File: src/rtl/spi_xfer_ctrl_pkg.sv
// Shared types and defaults for the SPI transfer sequencer.
package spi_xfer_ctrl_pkg;
  localparam int SPI_DATA_WIDTH = 8;

  typedef enum logic [2:0] {IDLE, LEAD, SHIFT, TRAIL, STORE, HOLD} spi_xfer_state_e;
endpackage

File: src/rtl/spi_xfer_ctrl_sck_gen.sv
// SCK half-period timer and SCK level register.
module spi_sck_gen #(
  parameter int DIV_WIDTH = 8
) (
  input  logic                 clk,
  input  logic                 rst,
  input  logic                 load,
  input  logic [DIV_WIDTH-1:0] div,
  input  logic                 idle_en,
  input  logic                 idle_lvl,
  input  logic                 toggle,
  output logic                 tick,
  output logic                 sck
);
  logic [DIV_WIDTH-1:0] cnt;

  assign tick = (cnt == '0);

  // Reload on tick so each half-period is div+1 clk cycles long.
  always_ff @(posedge clk or posedge rst) begin
    if (rst)               cnt <= '0;
    else if (load || tick) cnt <= div;
    else                   cnt <= cnt - 1'b1;
  end

  always_ff @(posedge clk or posedge rst) begin
    if (rst)          sck <= 1'b0;
    else if (idle_en) sck <= idle_lvl;
    else if (toggle)  sck <= ~sck;
  end
endmodule

File: src/rtl/spi_xfer_ctrl.sv
// SPI master frame sequencer between TX/RX FIFOs and the SPI pins.
// Optional SPI_XFER_LOOPBACK_EN adds a loopback input that samples mosi instead of miso.
module spi_xfer_ctrl
  import spi_xfer_ctrl_pkg::*;
#(
  parameter int DATA_WIDTH = SPI_DATA_WIDTH,
  parameter int DIV_WIDTH  = 8
) (
  input  logic                  clk,
  input  logic                  rst,
  input  logic                  enable,
  input  logic                  cpol,
  input  logic                  cpha,
  input  logic [DIV_WIDTH-1:0]  clk_div,
  input  logic [DATA_WIDTH-1:0] tx_data,
  input  logic                  tx_empty,
  output logic                  tx_load,
  input  logic                  rx_full,
  output logic                  rx_store,
  output logic [DATA_WIDTH-1:0] rx_data,
  output logic                  sck,
  output logic                  mosi,
  input  logic                  miso,
`ifdef SPI_XFER_LOOPBACK_EN
  input  logic                  loopback,
`endif
  output logic                  ss_n,
  output logic                  busy,
  output logic                  xfer_done
);
  localparam int EC_W = $clog2(2*DATA_WIDTH);
  localparam logic [EC_W-1:0] LAST_EDGE = EC_W'(2*DATA_WIDTH-1);

  spi_xfer_state_e       state, state_nxt;
  logic                  start, take, tick;
  logic                  sck_load, sck_idle, sck_tgl;
  logic                  sample_bit, sample_now;
  logic                  cpha_q;
  logic [DIV_WIDTH-1:0]  div_q, div_sel;
  logic [DATA_WIDTH-1:0] tx_sr, rx_sr;
  logic [EC_W-1:0]       edge_cnt;

  assign start = enable && !tx_empty && !rx_full;

`ifdef SPI_XFER_LOOPBACK_EN
  assign sample_bit = loopback ? mosi : miso;
`else
  assign sample_bit = miso;
`endif

  // Odd-numbered edges (edge_cnt even) are leading; CPHA=1 swaps sample and drive.
  assign sample_now = !edge_cnt[0] ^ cpha_q;

  spi_sck_gen #(.DIV_WIDTH(DIV_WIDTH)) u_sck (
    .clk      (clk),
    .rst      (rst),
    .load     (sck_load),
    .div      (div_sel),
    .idle_en  (sck_idle),
    .idle_lvl (cpol),
    .toggle   (sck_tgl),
    .tick     (tick),
    .sck      (sck)
  );

  always_ff @(posedge clk or posedge rst) begin
    if (rst) state <= IDLE;
    else     state <= state_nxt;
  end

  always_comb begin
    state_nxt = state;
    case (state)
      IDLE:    if (start) state_nxt = LEAD;
      LEAD:    if (tick) state_nxt = SHIFT;
      SHIFT:   if (tick && edge_cnt == LAST_EDGE) state_nxt = TRAIL;
      TRAIL:   if (tick) state_nxt = STORE;
      STORE:   state_nxt = start ? LEAD : HOLD;
      HOLD:    if (tick) state_nxt = IDLE;
      default: state_nxt = IDLE;
    endcase
  end

  always_comb begin
    take      = 1'b0;
    rx_store  = 1'b0;
    xfer_done = 1'b0;
    busy      = (state != IDLE);
    case (state)
      IDLE:  take = start;
      STORE: begin
        take      = start;
        rx_store  = 1'b1;
        xfer_done = 1'b1;
      end
      default: ;
    endcase
    tx_load  = take;
    sck_load = take || (state == STORE);
    sck_idle = (state == IDLE) || take;
    sck_tgl  = (state == SHIFT) && tick;
    div_sel  = take ? clk_div : div_q;
  end

  always_ff @(posedge clk or posedge rst) begin
    if (rst) begin
      ss_n     <= 1'b1;
      mosi     <= 1'b0;
      rx_data  <= '0;
      tx_sr    <= '0;
      rx_sr    <= '0;
      edge_cnt <= '0;
      cpha_q   <= 1'b0;
      div_q    <= '0;
    end else if (take) begin
      ss_n     <= 1'b0;
      cpha_q   <= cpha;
      div_q    <= clk_div;
      edge_cnt <= '0;
      // CPHA=0 presents the MSB before the first edge, so pre-shift it out.
      if (cpha) begin
        tx_sr <= tx_data;
      end else begin
        tx_sr <= tx_data << 1;
        mosi  <= tx_data[DATA_WIDTH-1];
      end
    end else begin
      if (state == SHIFT && tick) begin
        edge_cnt <= edge_cnt + 1'b1;
        if (sample_now) begin
          rx_sr <= {rx_sr[DATA_WIDTH-2:0], sample_bit};
        end else begin
          mosi  <= tx_sr[DATA_WIDTH-1];
          tx_sr <= tx_sr << 1;
        end
      end
      if (state == TRAIL && tick) rx_data <= rx_sr;
      if (state == STORE) ss_n <= 1'b1;
    end
  end
endmodule

File: config.mk
export PLATFORM = ihp-sg13g2
export DESIGN_NAME = spi_xfer_ctrl
export DESIGN_NICKNAME = d
export VERILOG_FILES = /design/src/rtl/spi_xfer_ctrl_pkg.sv /design/src/rtl/spi_xfer_ctrl_sck_gen.sv /design/src/rtl/spi_xfer_ctrl.sv
export SDC_FILE = /design/constraint.sdc
export NUM_CORES = 1
export LEC_CHECK = 0
export BUFFER_PORTS_ARGS = -buffer_cell sg13g2_buf_2
export CELL_PAD_IN_SITES_DETAIL_PLACEMENT = 0
export CELL_PAD_IN_SITES_GLOBAL_PLACEMENT = 1
export CORE_ASPECT_RATIO = 0.6
export CORE_MARGIN = 20
export CORE_UTILIZATION = 30
export DETAILED_ROUTE_END_ITERATION = 10
export PLACE_DENSITY = 0.64
export SYNTH_ARGS = -nofsm -noshare
export SYNTH_HDL_FRONTEND = slang
export SYNTH_SLANG_ARGS = --single-unit
export TNS_END_PERCENT = 100
File: constraint.sdc
create_clock -name clk -period 2 [get_ports clk]
set_clock_uncertainty 0.2 [all_clocks]
set_input_delay 0.1 -clock clk [delete_from_list [all_inputs] [get_ports clk]]
set_output_delay 0.1 -clock clk [all_outputs]
set_load 0.005 [all_outputs]
# Word-level counts from Yosys, hierarchy flattened
# Cells that the tools add are included.
# op_classes
add_sub_neg	2
n_eq_ne	13
n_mux	25
bitwise	3
reduce_logical	23
# op_table
cell	count
$mux W8	6
$mux W3	6
$pmux W3 S6	1
$ne A2 B2 Y1 const B	7
$mux W1	10
$logic_not A8 Y1	1
$mux W4	2
$sub A8 B1 Y8 const B	1
$eq A3 B2 Y1 const B	2
$eq A3 B3 Y1 const B	2
$reduce_and A3 Y1	2
$reduce_bool A2 Y1	3
$logic_and A1 B1 Y1	5
$reduce_and A5 Y1	1
$add A4 B1 Y4 const B	1
$eq A4 B4 Y1 const B	1
$reduce_and A2 Y1	2
$eq A3 B1 Y1 const B	1
$logic_not A1 Y1	3
$logic_not A3 Y1	1
$logic_or A1 B1 Y1	3
$reduce_bool A3 Y1	1
$not A1 Y1	2
$reduce_or A2 Y1	1
$xor A1 B1 Y1	1
# totals
ff_bits	51
output_inout_bits	15
wordCells	77

# Logic depth before layout (Yosys ltp)
# Gate-level depths: netlist of run 1.
# logic_depth
depth_word	7
ltp_mapped	6

# By module
# From an unflattened synthesis of run 1, not the netlist that was laid out.
# hier_totals
hier_cells	213
hier_area_um2	4499.7
# modules_own_cells
module	n_inst	cells_per_inst	area_each_um2
spi_xfer_ctrl	1	152	3556.2
spi_sck_gen	1	61	943.5

# Worst setup path before layout of run 1
# OpenSTA, ideal clock, no wires.
# synth_timing
kind	register to register
startpoint	reg u_sck.cnt[0]
endpoint	reg rx_data[0]
t_arrival_ns	1.150
t_required_ns	1.678
slack_ns	0.528
path_stages_with_launch	7
synth_period_minus_slack_ns	1.472
path_cell_list	dfrbpq_1 > or4_1 > buf_4 > nor4_2 > and3_1 > buf_8 > mux2_1
# synth_between
elab_chain_len	3
# synth_lines
element	line	source
from (decl)	spi_xfer_ctrl_sck_gen.sv:15	logic [DIV_WIDTH-1:0] cnt;
from (signal assigned)	spi_xfer_ctrl_sck_gen.sv:22	else if (load || tick) cnt <= div;
from (signal assigned)	spi_xfer_ctrl_sck_gen.sv:23	else cnt <= cnt - 1'b1;
$logic_not A8 Y1	spi_xfer_ctrl_sck_gen.sv:17	assign tick = (cnt == '0);
$logic_and A1 B1 Y1	spi_xfer_ctrl.sv:137	if (state == TRAIL && tick) rx_data <= rx_sr;
$reduce_and A2 Y1 (no line)	--	
to (signal assigned)	spi_xfer_ctrl.sv:137	
to (decl)	spi_xfer_ctrl.sv:20	output logic [DATA_WIDTH-1:0] rx_data,
# No other way between the ends.
# A chain may end at the register's enable or synchronous reset.

# Final worst setup path of run 1
# layout_timing
startpoint	reg u_sck.cnt[0]
endpoint	reg rx_data[6]
# The elaborated chain is that of the path after synthesis.

==> results by group, run 1 <==
Power and ir drop
  – Peak VDD IR: 4070 uV
  – Pwr/cell area: 584 nW/um2
  – Total power: 3.08 mW
  – Leak: 587 nW

Drt
  – DRT Pass-1 Iters: 4
  – ANT nets after route: 0
  – Drt total wl: 7.18 mm
  – Vias per inst: 5.88
  – DRC violations left: 0
  – Wire length per cell: 25.8 um
  – Via count: 1,636
  – DR iter-0 viols: 39

Final layout
  – Final cell count without fillers: 278
  – # nets final: 299
  – Share of post-route cells with drive strength above 1: 19.1%
  – Utilization after layout: 37.2%
  – Area growth syn-to-layout: 18.8%
  – ANT cells: 0

Timing
  – Min cycle time layout: 1.63 ns
  – RSZ-0062 raised after global routing: no
  – Post-route clock period utilization: 81.6%
  – Fmax: 613 MHz
  – Sum Neg Setup Slack: 0 ns
  – Slew headroom: 89.7%
  – Final setup fails: 0
  – Max-fanout violation count: 0
  – Hold violation count in the final report: 0
  – Slew @ Worst Pin: 0.258 ns
  – Slew Viols, Final: 0

Synthesis
  – Syn nets: 228
  – Synthesized cell area: 4440 um2
  – Yosys top cell area share: 56.3%
  – Commonest cells post-synth: mux2_1, dfrbpq_1, inv_1
  – Synth area leaders: dfrbpq_1, mux2_1, o21ai_1, xnor2_1, inv_1
  – Seq/Total Area, Yosys: 56.3%
  – Leading area contributor after synthesis: dfrbpq_1
  – Ys flop type: dfrbpq_1
  – Most common cell in the netlist: mux2_1
  – Avg Cell Area, Syn: 21.8 um2
  – Post-Syn Instances: 204
  – Yosys warnings: 1
  – Flops & latches, synth: 51
  – Synth cell types: 32

Clock tree
  – H-tree Lvls: 3
  – Max clock buf depth: 2
  – Clk slew on worst S/H paths: 0.03 ns
  – CTS resizes: 0
  – Root buf cell: buf_8
  – CTS buffer count: 9
  – CTS Hold Bufs: 13
  – Worst skew pair latency: 0.18 ns
  – Number of post-CTS setup repair buffers: 0
  – Sink Count: 51
  – Clock tree from TritonCTS: built

Setup path
  – CP arrival: 1.49 ns
  – WS Path Type: flop to flop
  – Largest delay share family, worst path: simple AND/OR/NAND/NOR gates
  – Slowest CP cell: or4_1
  – CP max FO: 6
  – WP data required: 1.86 ns
  – CP max stage delay: 0.31 ns
  – Crit. End Element: flop
  – Setup slack, reg-to-reg: 0.37 ns
  – R2R Path Start: u_sck.cnt[0]
  – CP Launch Type: flop
  – Reg2reg path depth: 5
  – Buf+Inv Stages, Crit Path: 1
  – Reg2Reg Capture Point: rx_data[6]
  – Cells along the critical path: or4_1, nor4_2, and3_1, buf_1, mux2_1

Hold path
  – Worst hold endpoint: state[2]
  – Hold Path Depth: 4
  – HP Start: tx_empty
  – Hold Crit Class: primary input to flop

Die
  – Die Y: 134 um
  – Core area: 14,200 um2
  – Die area: 26,500 um2
  – I/O pins: 39
  – Num tapcells: 0
  – Row count: 24
  – Starting density of the core: 31.3%
  – Die X: 197 um

Placed design
  – RePlAce Congestion: 0.476
  – DP Wirelength: 5.55 mm
  – # placed instances: 251
  – Port buffer count: 38

Flow run
  – Max-Cap Viols: 0

Global routing
  – First-pass GRT wire length: 11.3 mm
  – Initial antenna violation count: 0
  – Total GRT Usage: 3.85%
  – Global route overflow: 0
  – Number of global-route vias before repair: 1,826
  – Largest net degree at the start of global routing: 9

Status
  – Status: finished clean
-- report_power, final --
group | internal, mW | switching [mW]
combinational | 0.338 | 0.248
clock | 0.339 | 0.251
sequential | 1.77 | 0.133
total | 2.45 | 0.633
-- cell families after synthesis --
kind of cell	synth area share, %
buffers and inverters	4.00
muxes	22.1
AOI/OAI and AO/OA	5.80
DFF	56.3
and+or+nand+nor	9.56
xor gates and xnor gates	2.29
-- flip-flops by register name (all words and copies together), names as in the netlist --
| signal | cells |
|---|---|
| cpha_q | 1 |
| div_q | 8 |
| edge_cnt | 4 |
| mosi | 1 |
| rx_data | 8 |
| rx_sr | 8 |
| ss_n | 1 |
| state | 3 |
| tx_sr | 8 |
| u_sck.cnt | 8 |
| u_sck.sck | 1 |
-- routing by layer --
layer | vias to the layer above | GRT usage [%] | wire length [um]
Metal1 | 904 | - | -
Metal2 | 728 | 8.35 | 3440
Metal3 | 4 | 7.16 | 3730
Metal4 | 0 | 0 | 14
Metal5 | - | 0 | 0
-- how the worst max path moves through the flow --
stage,depth (start not counted),slack [ns],endpoint,from
6_report,5,0.37,rx_data[6],u_sck.cnt[0]
2_1_floorplan,6,0.53,rx_data[0],u_sck.cnt[0]
4_1_cts,5,0.35,rx_data[6],u_sck.cnt[0]
5_1_grt,5,0.27,rx_data[7],u_sck.cnt[0]
3_5_place_dp,5,0.35,rx_data[4],u_sck.cnt[0]
3_3_place_gp,5,0.40,rx_data[5],u_sck.cnt[0]
-- stage by stage --
stage	hold slack (ns)	setup WS (ns)	area (um2)
2_1_floorplan	0.00312	0.528	4440
3_3_place_gp	0.0908	0.404	4820
3_5_place_dp	0.0844	0.350	4820
4_1_cts	0.0287	0.352	5270
5_1_grt	0.0335	0.273	5270
6_report	0.0412	0.368	5270
-- layout make-up --
cell class              instances  area [um2]
clock buffers                   9         212
fillers                       892        8920
multi-input cells             129        1760
flip-flops and latches         51        2500
inverters                      15        81.6
clock inverters                 5        27.2
repair buffers                 69         691
-- cell usage in the layout (no fill, tap or decap), types with 6 or more instances in the layout --
cell,n
nor2_1,7
dfrbpq_1,51
dlygate4sd3_1,13
inv_1,20
buf_2,40
buf_1,16
o21ai_1,10
xnor2_1,6
buf_8,9
mux2_1,54
nand2_1,10
-- worst register-to-register path: stages, from the launching register on --
cell	delay (ns)
dfrbpq_1	0.22
or4_1	0.31
nor4_2	0.16
and3_1	0.27
buf_1	0.18
mux2_1	0.18
(Power assumes the default switching activity.)
==> inputs of run 2 (changes only) <==
--- a/config.mk
+++ b/config.mk
@@ -12,7 +12,7 @@
 export CORE_MARGIN = 20
 export CORE_UTILIZATION = 30
 export DETAILED_ROUTE_END_ITERATION = 10
-export PLACE_DENSITY = 0.64
+export PLACE_DENSITY = 0.66
 export SYNTH_ARGS = -nofsm -noshare
 export SYNTH_HDL_FRONTEND = slang
 export SYNTH_SLANG_ARGS = --single-unit
==> constraint.sdc (replaced) <==
create_clock -name clk -period 1.46 [get_ports clk]
set_clock_uncertainty 0.2 [all_clocks]
set_input_delay 0.073 -clock clk [delete_from_list [all_inputs] [get_ports clk]]
set_output_delay 0.073 -clock clk [all_outputs]
set_load 0.005 [all_outputs]
==> run 2 against run 1 <==
- critical path depth increased by 1
- first-iteration DRC count increased by 49%
- worst hold slack got worse by 0.020 ns
- sequential cell count unchanged
- sequential share of layout area decreased by 2.2 points
- worst setup slack got worse by 0.29 ns
- register-to-register slack got worse by 0.29 ns
- fmax increased by 18%
- sequential power increased by 36%
- via count increased by 4.2%
- combinational power increased by 59%
==> results by group, run 2 (synthesized netlist as in run 1, its figures left out) <==
Die
  – Starting density of the core: 31.3% (unchanged)
  – Num tapcells: 0 (unchanged)
  – Die area: 26,500 um2 (unchanged)
  – Die Y: 134 um (unchanged)
  – Die X: 197 um (unchanged)
  – I/O pins: 39 (unchanged)
  – Core area: 14,200 um2 (unchanged)
  – Row count: 24 (unchanged)

Clock tree
  – Root buf cell: buf_8 (unchanged)
  – Sink Count: 51 (unchanged)
  – CTS buffer count: 9 (unchanged)
  – Worst skew pair latency: 0.18 ns (about the same)
  – H-tree Lvls: 3 (unchanged)
  – Clk slew on worst S/H paths: 0.03 ns (about the same)
  – Clock tree from TritonCTS: built (unchanged)
  – Max clock buf depth: 2 (unchanged)

Final layout
  – Final cell count without fillers: 292 (was 278)
  – ANT cells: 0 (unchanged)
  – Commonest cells after routing, fill and taps aside: mux2_1, dfrbpq_1, buf_2, inv_1, buf_1 (unchanged)
  – Utilization after layout: 38.9% (was 37.2%)
  – # nets final: 313 (was 299)
  – Leading cell type in the layout, fill and taps excluded: mux2_1 (unchanged)
  – Post-route cell area: 5530 um2 (was 5270 um2)
  – Share of post-route cells with drive strength above 1: 22.6% (was 19.1%)
  – Fillers: 867 (was 892)
  – Area growth syn-to-layout: 24.5% (was 18.8%)

Placed design
  – RePlAce Congestion: 0.488 (was 0.476)
  – Port buffer count: 38 (unchanged)
  – Pre-CTS WS: 0.0411 ns (was 0.350 ns)
  – DP Wirelength: 5.91 mm (was 5.55 mm)
  – Dpl cell area: 5040 um2 (was 4820 um2)
  – # placed instances: 265 (was 251)

Timing
  – Worst Setup Slack, final: 0.0761 ns (was 0.368 ns)
  – Post-route clock period utilization: 94.8% (was 81.6%)
  – Slew @ Worst Pin: 0.306 ns (was 0.258 ns)
  – Sum Neg Setup Slack: 0 ns (unchanged)
  – Fmax: 723 MHz (was 613 MHz)
  – Slew headroom: 87.8% (was 89.7%)
  – Min cycle time layout: 1.38 ns (was 1.63 ns)
  – Max-fanout violation count: 0 (unchanged)
  – Final setup fails: 0 (unchanged)
  – RSZ-0062 raised after global routing: yes (was no)
  – Hold violation count in the final report: 0 (unchanged)
  – Worst hold slack: 0.0209 ns (was 0.0412 ns)
  – Slew Viols, Final: 0 (unchanged)

Drt
  – Metal2 wire length: 3.53 mm (was 3.44 mm)
  – ANT nets after route: 0 (unchanged)
  – Metal4 WL post-DR: 14 um (unchanged)
  – Drt total wl: 7.69 mm (was 7.18 mm)
  – Wire length per cell: 26.3 um (was 25.8 um)
  – Vias per inst: 5.84 (was 5.88)
  – DR iter-0 viols: 58 (was 39)
  – Via count: 1,704 (was 1,636)
  – DRC violations left: 0 (unchanged)
  – DRT Pass-1 Iters: 4 (unchanged)
  – Metal3 WL post-DR: 4.14 mm (was 3.73 mm)
  – Top sig layer: Metal4 (unchanged)

Global routing
  – Number of global-route vias before repair: 1,933 (was 1,826)
  – Initial antenna violation count: 0 (unchanged)
  – Global route overflow: 0 (unchanged)
  – First-pass GRT wire length: 12.3 mm (was 11.3 mm)
  – Largest net degree at the start of global routing: 9 (unchanged)
  – Total GRT Usage: 4.16% (was 3.85%)

Power and ir drop
  – Combinational share of power: 21.5% (was 19.0%)
  – Peak VDD IR: 3940 uV (was 4070 uV)
  – Pwr/cell area: 785 nW/um2 (was 584 nW/um2)
  – Seq pwr share: 59.6% (was 61.8%)
  – Leak: 578 nW (was 587 nW)
  – Switching Share: 21.4% (was 20.5%)
  – Internal: 3.41 mW (was 2.45 mW)
  – Clock Power Share: 18.9% (was 19.2%)
  – Psw: 0.930 mW (was 0.633 mW)
  – Total power: 4.34 mW (was 3.08 mW)

Setup path
  – WS Path Type: flop to flop (unchanged)
  – CP arrival: 1.24 ns (was 1.49 ns)
  – Crit. End Element: flop (unchanged)
  – WP data required: 1.32 ns (was 1.86 ns)
  – CP Launch Type: flop (unchanged)
  – CP max FO: 8 (was 6)

Status
  – Status: finished clean (unchanged)

Hold path
  – Hold Crit Class: primary input to flop (unchanged)

Flow run
  – Max-Cap Viols: 0 (unchanged)
-- run 2: timing repair --
item	in CTS	in global routing
hold endpoints to repair	14	0
setup buffers	0	0
hold buffers	13	0
setup endpoints to repair	0	15
gates resized for setup	0	6
-- run 2: worst max-delay path: stages (launching register included) --
cell and delay, ns:
dfrbpq_1 0.19, nor4_1 0.20, buf_1 0.15, and4_1 0.16
and2_1 0.11, buf_8 0.09, mux2_1 0.16
-- run 2: worst paths after layout --
check                      slack [ns]  depth (start not counted)    endpoint    startpoint
min                              0.02                          4    state[2]      tx_empty
max                              0.08                          6    rx_sr[0]  u_sck.cnt[1]
max reg2reg                      0.08                          6    rx_sr[0]  u_sck.cnt[1]
min in group asynchronous        0.06                          2  rx_data[5]           rst
max in group asynchronous        0.67                          4    div_q[0]           rst
min reg2reg                      0.11                          2    tx_sr[0]      tx_sr[0]
-- run 2: area by class of cell --
cell class	count	area, um2	area share [%]
sequential	51	2500	45.2
multi-input combinational	129	1790	32.3
timing repair buffer	83	922	16.7
clock buffer	9	212	3.84
inverter	15	81.6	1.48
clock inverter	5	27.2	0.492
-- run 2: per-layer routing --
| metal | vias to the layer above | GRT usage, % |
|---|---|---|
| Metal3 | 8 | 8.00 |
| Metal2 | 762 | 8.67 |
| Metal5 | - | 0 |
| Metal1 | 934 | - |
| Metal4 | 0 | 0 |
-- run 2: power by group through the flow --
| stage | Sequential (mW) | Combinational (mW) | Clock, mW |
|---|---|---|---|
| 6_report | 2.59 | 0.932 | 0.819 |
| 5_1_grt | 2.62 | 1.05 | 0.887 |
| 4_1_cts | 2.59 | 0.935 | 0.838 |
| 3_5_place_dp | 2.59 | 0.906 | 0 |
| 3_3_place_gp | 2.59 | 0.894 | 0 |
| 2_1_floorplan | 2.58 | 0.612 | 0 |
==> inputs of run 3 (changes only) <==
--- a/config.mk
+++ b/config.mk
@@ -12,7 +12,8 @@
 export CORE_MARGIN = 20
 export CORE_UTILIZATION = 30
 export DETAILED_ROUTE_END_ITERATION = 10
-export PLACE_DENSITY = 0.66
+export PLACE_DENSITY_LB_ADDON = 0.05
+export SETUP_SLACK_MARGIN = 0.1
 export SYNTH_ARGS = -nofsm -noshare
 export SYNTH_HDL_FRONTEND = slang
 export SYNTH_SLANG_ARGS = --single-unit
==> constraint.sdc (replaced) <==
create_clock -name clk -period 1.46 [get_ports clk]
set_clock_uncertainty 0.2 [all_clocks]
set_input_delay 0.219 -clock clk [delete_from_list [all_inputs] [get_ports clk]]
set_output_delay 0.219 -clock clk [all_outputs]
set_load 0.005 [all_outputs]
==> run 3 against run 2 <==
- count of clock-buffer cells in the layout unchanged
- global-route usage increased by 0.17 points
- core utilization is 0.46 points lower
- largest power group unchanged
- sequential power is essentially flat
- highest routed layer unchanged
- clock power shrank 1%
==> results by group, run 3 (synthesized netlist as in run 1, its figures left out) <==
Setup path
  – WS Path Type: flop to flop (unchanged)
  – Reg2reg path depth: 6 (unchanged)
  – CP max stage delay: 0.24 ns (was 0.20 ns)
  – CP max FO: 6 (was 8)
  – Setup slack, reg-to-reg: 0.08 ns (about the same)
  – Largest delay share family, worst path: simple AND/OR/NAND/NOR gates (unchanged)
  – CP arrival: 1.23 ns (was 1.24 ns)
  – Buf+Inv Stages, Crit Path: 2 (unchanged)
  – Slowest CP cell: or4_1 (was nor4_1)
  – WP depth: 6 (unchanged)
  – Reg2Reg Capture Point: rx_data[5] (was rx_sr[0])
  – Crit. End Element: flop (unchanged)
  – WP data required: 1.32 ns (about the same)
  – Cells along the critical path: or4_1, buf_4, nor4_2, and3_2, buf_8, mux2_1 (was nor4_1, buf_1, and4_1, and2_1, buf_8, mux2_1)
  – Worst setup startpoint: u_sck.cnt[0] (was u_sck.cnt[1])
  – CP Launch Type: flop (unchanged)
  – Critical path destination: rx_data[5] (was rx_sr[0])
  – R2R Path Start: u_sck.cnt[0] (was u_sck.cnt[1])

Final layout
  – Post-route cell area: 5460 um2 (was 5530 um2)
  – Commonest cells after routing, fill and taps aside: mux2_1, buf_2, dfrbpq_1, buf_1, inv_1 (was mux2_1, dfrbpq_1, buf_2, inv_1, buf_1)
  – Share of post-route cells with drive strength above 1: 28.0% (was 22.6%)
  – Fillers: 887 (was 867)
  – Leading cell type in the layout, fill and taps excluded: mux2_1 (unchanged)
  – Final cell count without fillers: 293 (was 292)
  – # nets final: 314 (was 313)
  – Area taken by flip-flops and latches: 2500 um2 (about the same)
  – ANT cells: 0 (unchanged)
  – Area growth syn-to-layout: 23.0% (was 24.5%)
  – Utilization after layout: 38.5% (was 38.9%)
  – Multi-input gate area: 1810 um2 (was 1790 um2)

Global routing
  – Number of global-route vias before repair: 2,004 (was 1,933)
  – Largest net degree at the start of global routing: 9 (unchanged)
  – Global route overflow: 0 (unchanged)
  – First-pass GRT wire length: 12.7 mm (was 12.3 mm)
  – Initial antenna violation count: 0 (unchanged)
  – Total GRT Usage: 4.33% (was 4.16%)

Power and ir drop
  – Leak: 578 nW (about the same)
  – Internal: 3.44 mW (was 3.41 mW)
  – Seq pwr share: 59.0% (was 59.6%)
  – Pwr/cell area: 803 nW/um2 (was 785 nW/um2)
  – Combinational share of power: 22.6% (was 21.5%)
  – Peak VDD IR: 7130 uV (was 3940 uV)
  – Psw: 0.942 mW (was 0.930 mW)
  – Switching Share: 21.5% (was 21.4%)
  – Clock Power Share: 18.4% (was 18.9%)

Die
  – Core area: 14,200 um2 (unchanged)
  – Die area: 26,500 um2 (unchanged)
  – Num tapcells: 0 (unchanged)
  – Row count: 24 (unchanged)
  – Die X: 197 um (unchanged)
  – I/O pins: 39 (unchanged)
  – Die Y: 134 um (unchanged)
  – Starting density of the core: 31.3% (unchanged)

Drt
  – DR iter-0 viols: 33 (was 58)
  – Vias per inst: 5.77 (was 5.84)
  – Top sig layer: Metal4 (unchanged)
  – ANT nets after route: 0 (unchanged)
  – DRT Pass-1 Iters: 3 (was 4)
  – Metal3 WL post-DR: 4.49 mm (was 4.14 mm)
  – Drt total wl: 7.98 mm (was 7.69 mm)
  – Via count: 1,692 (was 1,704)
  – Metal2 wire length: 3.49 mm (was 3.53 mm)
  – Metal4 WL post-DR: 6 um (was 14 um)
  – DRC violations left: 0 (unchanged)
  – Wire length per cell: 27.2 um (was 26.3 um)

Timing
  – Max-fanout violation count: 0 (unchanged)
  – Slew Viols, Final: 0 (unchanged)
  – Hold violation count in the final report: 0 (unchanged)
  – Slew @ Worst Pin: 0.213 ns (was 0.306 ns)
  – Slew headroom: 91.5% (was 87.8%)
  – Sum Neg Setup Slack: 0 ns (unchanged)
  – Fmax: 727 MHz (was 723 MHz)
  – Min cycle time layout: 1.38 ns (about the same)
  – Post-route clock period utilization: 94.2% (was 94.8%)
  – Worst Setup Slack, final: 0.0843 ns (was 0.0761 ns)
  – RSZ-0062 raised after global routing: yes (unchanged)
  – Final setup fails: 0 (unchanged)

Clock tree
  – Max clock buf depth: 2 (unchanged)
  – Clk slew on worst S/H paths: 0.03 ns (about the same)
  – Sink Count: 51 (unchanged)
  – CTS buffer count: 9 (unchanged)
  – CTS Hold Bufs: 0 (was 13)
  – Worst skew pair latency: 0.17 ns (was 0.18 ns)
  – Root buf cell: buf_8 (unchanged)
  – H-tree Lvls: 3 (unchanged)
  – Clock tree from TritonCTS: built (unchanged)

Placed design
  – # placed instances: 273 (was 265)
  – DP Wirelength: 6.26 mm (was 5.91 mm)
  – Port buffer count: 38 (unchanged)
  – Pre-CTS WS: -0.0640 ns (was 0.0411 ns)
  – Dpl cell area: 5110 um2 (was 5040 um2)
  – RePlAce Congestion: 0.496 (was 0.488)

Hold path
  – Hold Crit Class: primary input to flop (unchanged)
  – Hold Path Depth: 3 (was 4)

Status
  – Status: finished clean (unchanged)

Flow run
  – Max-Cap Viols: 0 (unchanged)
[run 3: cell type report]
cell class                 instances  area share [%]
clock buffer                       9            3.89
clock inverter                     5           0.498
inverter                          15            1.53
multi-input combinational        129            33.1
sequential                        51            45.8
timing repair buffer              84            15.1
[run 3: what timing repair did]
| action | 4_1_cts | 5_1_grt |
|---|---|---|
| endpoints found under the setup margin | 37 | 42 |
| resized for setup | 4 | 8 |
| pin swaps | 5 | 2 |
| setup buffers | 2 | 4 |
| gates cloned | 0 | 0 |
| endpoints found under the hold margin | 0 | 0 |
[run 3: power groups by stage]
| stage | registers, mW | clock network (mW) | logic, mW |
|---|---|---|---|
| global placement | 2.61 | 0 | 0.962 |
| finish | 2.59 | 0.809 | 0.990 |
| CTS | 2.58 | 0.834 | 0.979 |
| detailed placement | 2.60 | 0 | 0.956 |
| floorplan | 2.59 | 0 | 0.612 |
| global route | 2.62 | 0.882 | 1.11 |
[run 3: layer usage]
| layer | vias to the layer above | global-route usage (%) |
|---|---|---|
| Metal1 | 934 | - |
| Metal2 | 756 | 8.44 |
| Metal4 | 0 | 0 |
| Metal5 | - | 0 |
| Metal3 | 2 | 8.78 |
[run 3: how the worst min path moves through the flow]
stage                     endpoint        from  slack (ns)
after floorplan           tx_sr[0]    tx_sr[0]        0.08
after global placement    tx_sr[0]    tx_sr[0]        0.09
after detailed placement  tx_sr[0]    tx_sr[0]         0.1
after CTS                 tx_sr[0]  tx_data[0]        0.01
after global routing      tx_sr[0]  tx_data[0]        0.02
final                     tx_sr[0]  tx_data[0]        0.03
[run 3: worst reg2reg max path, stage delays in order (launching register included)]
cell and delay (ns):
dfrbpq_2 0.18, or4_1 0.24, buf_4 0.10, nor4_2 0.10, and3_2 0.19, buf_8 0.10
mux2_1 0.15
[run 3: stage by stage]
| stage | hold WS (ns) | total power [mW] |
|---|---|---|
| detailed placement | 0.0974 | 3.55 |
| floorplan | 0.0763 | 3.20 |
| global route | 0.0177 | 4.61 |
| CTS | 0.0128 | 4.40 |
| finish | 0.0297 | 4.39 |
| global placement | 0.0937 | 3.57 |
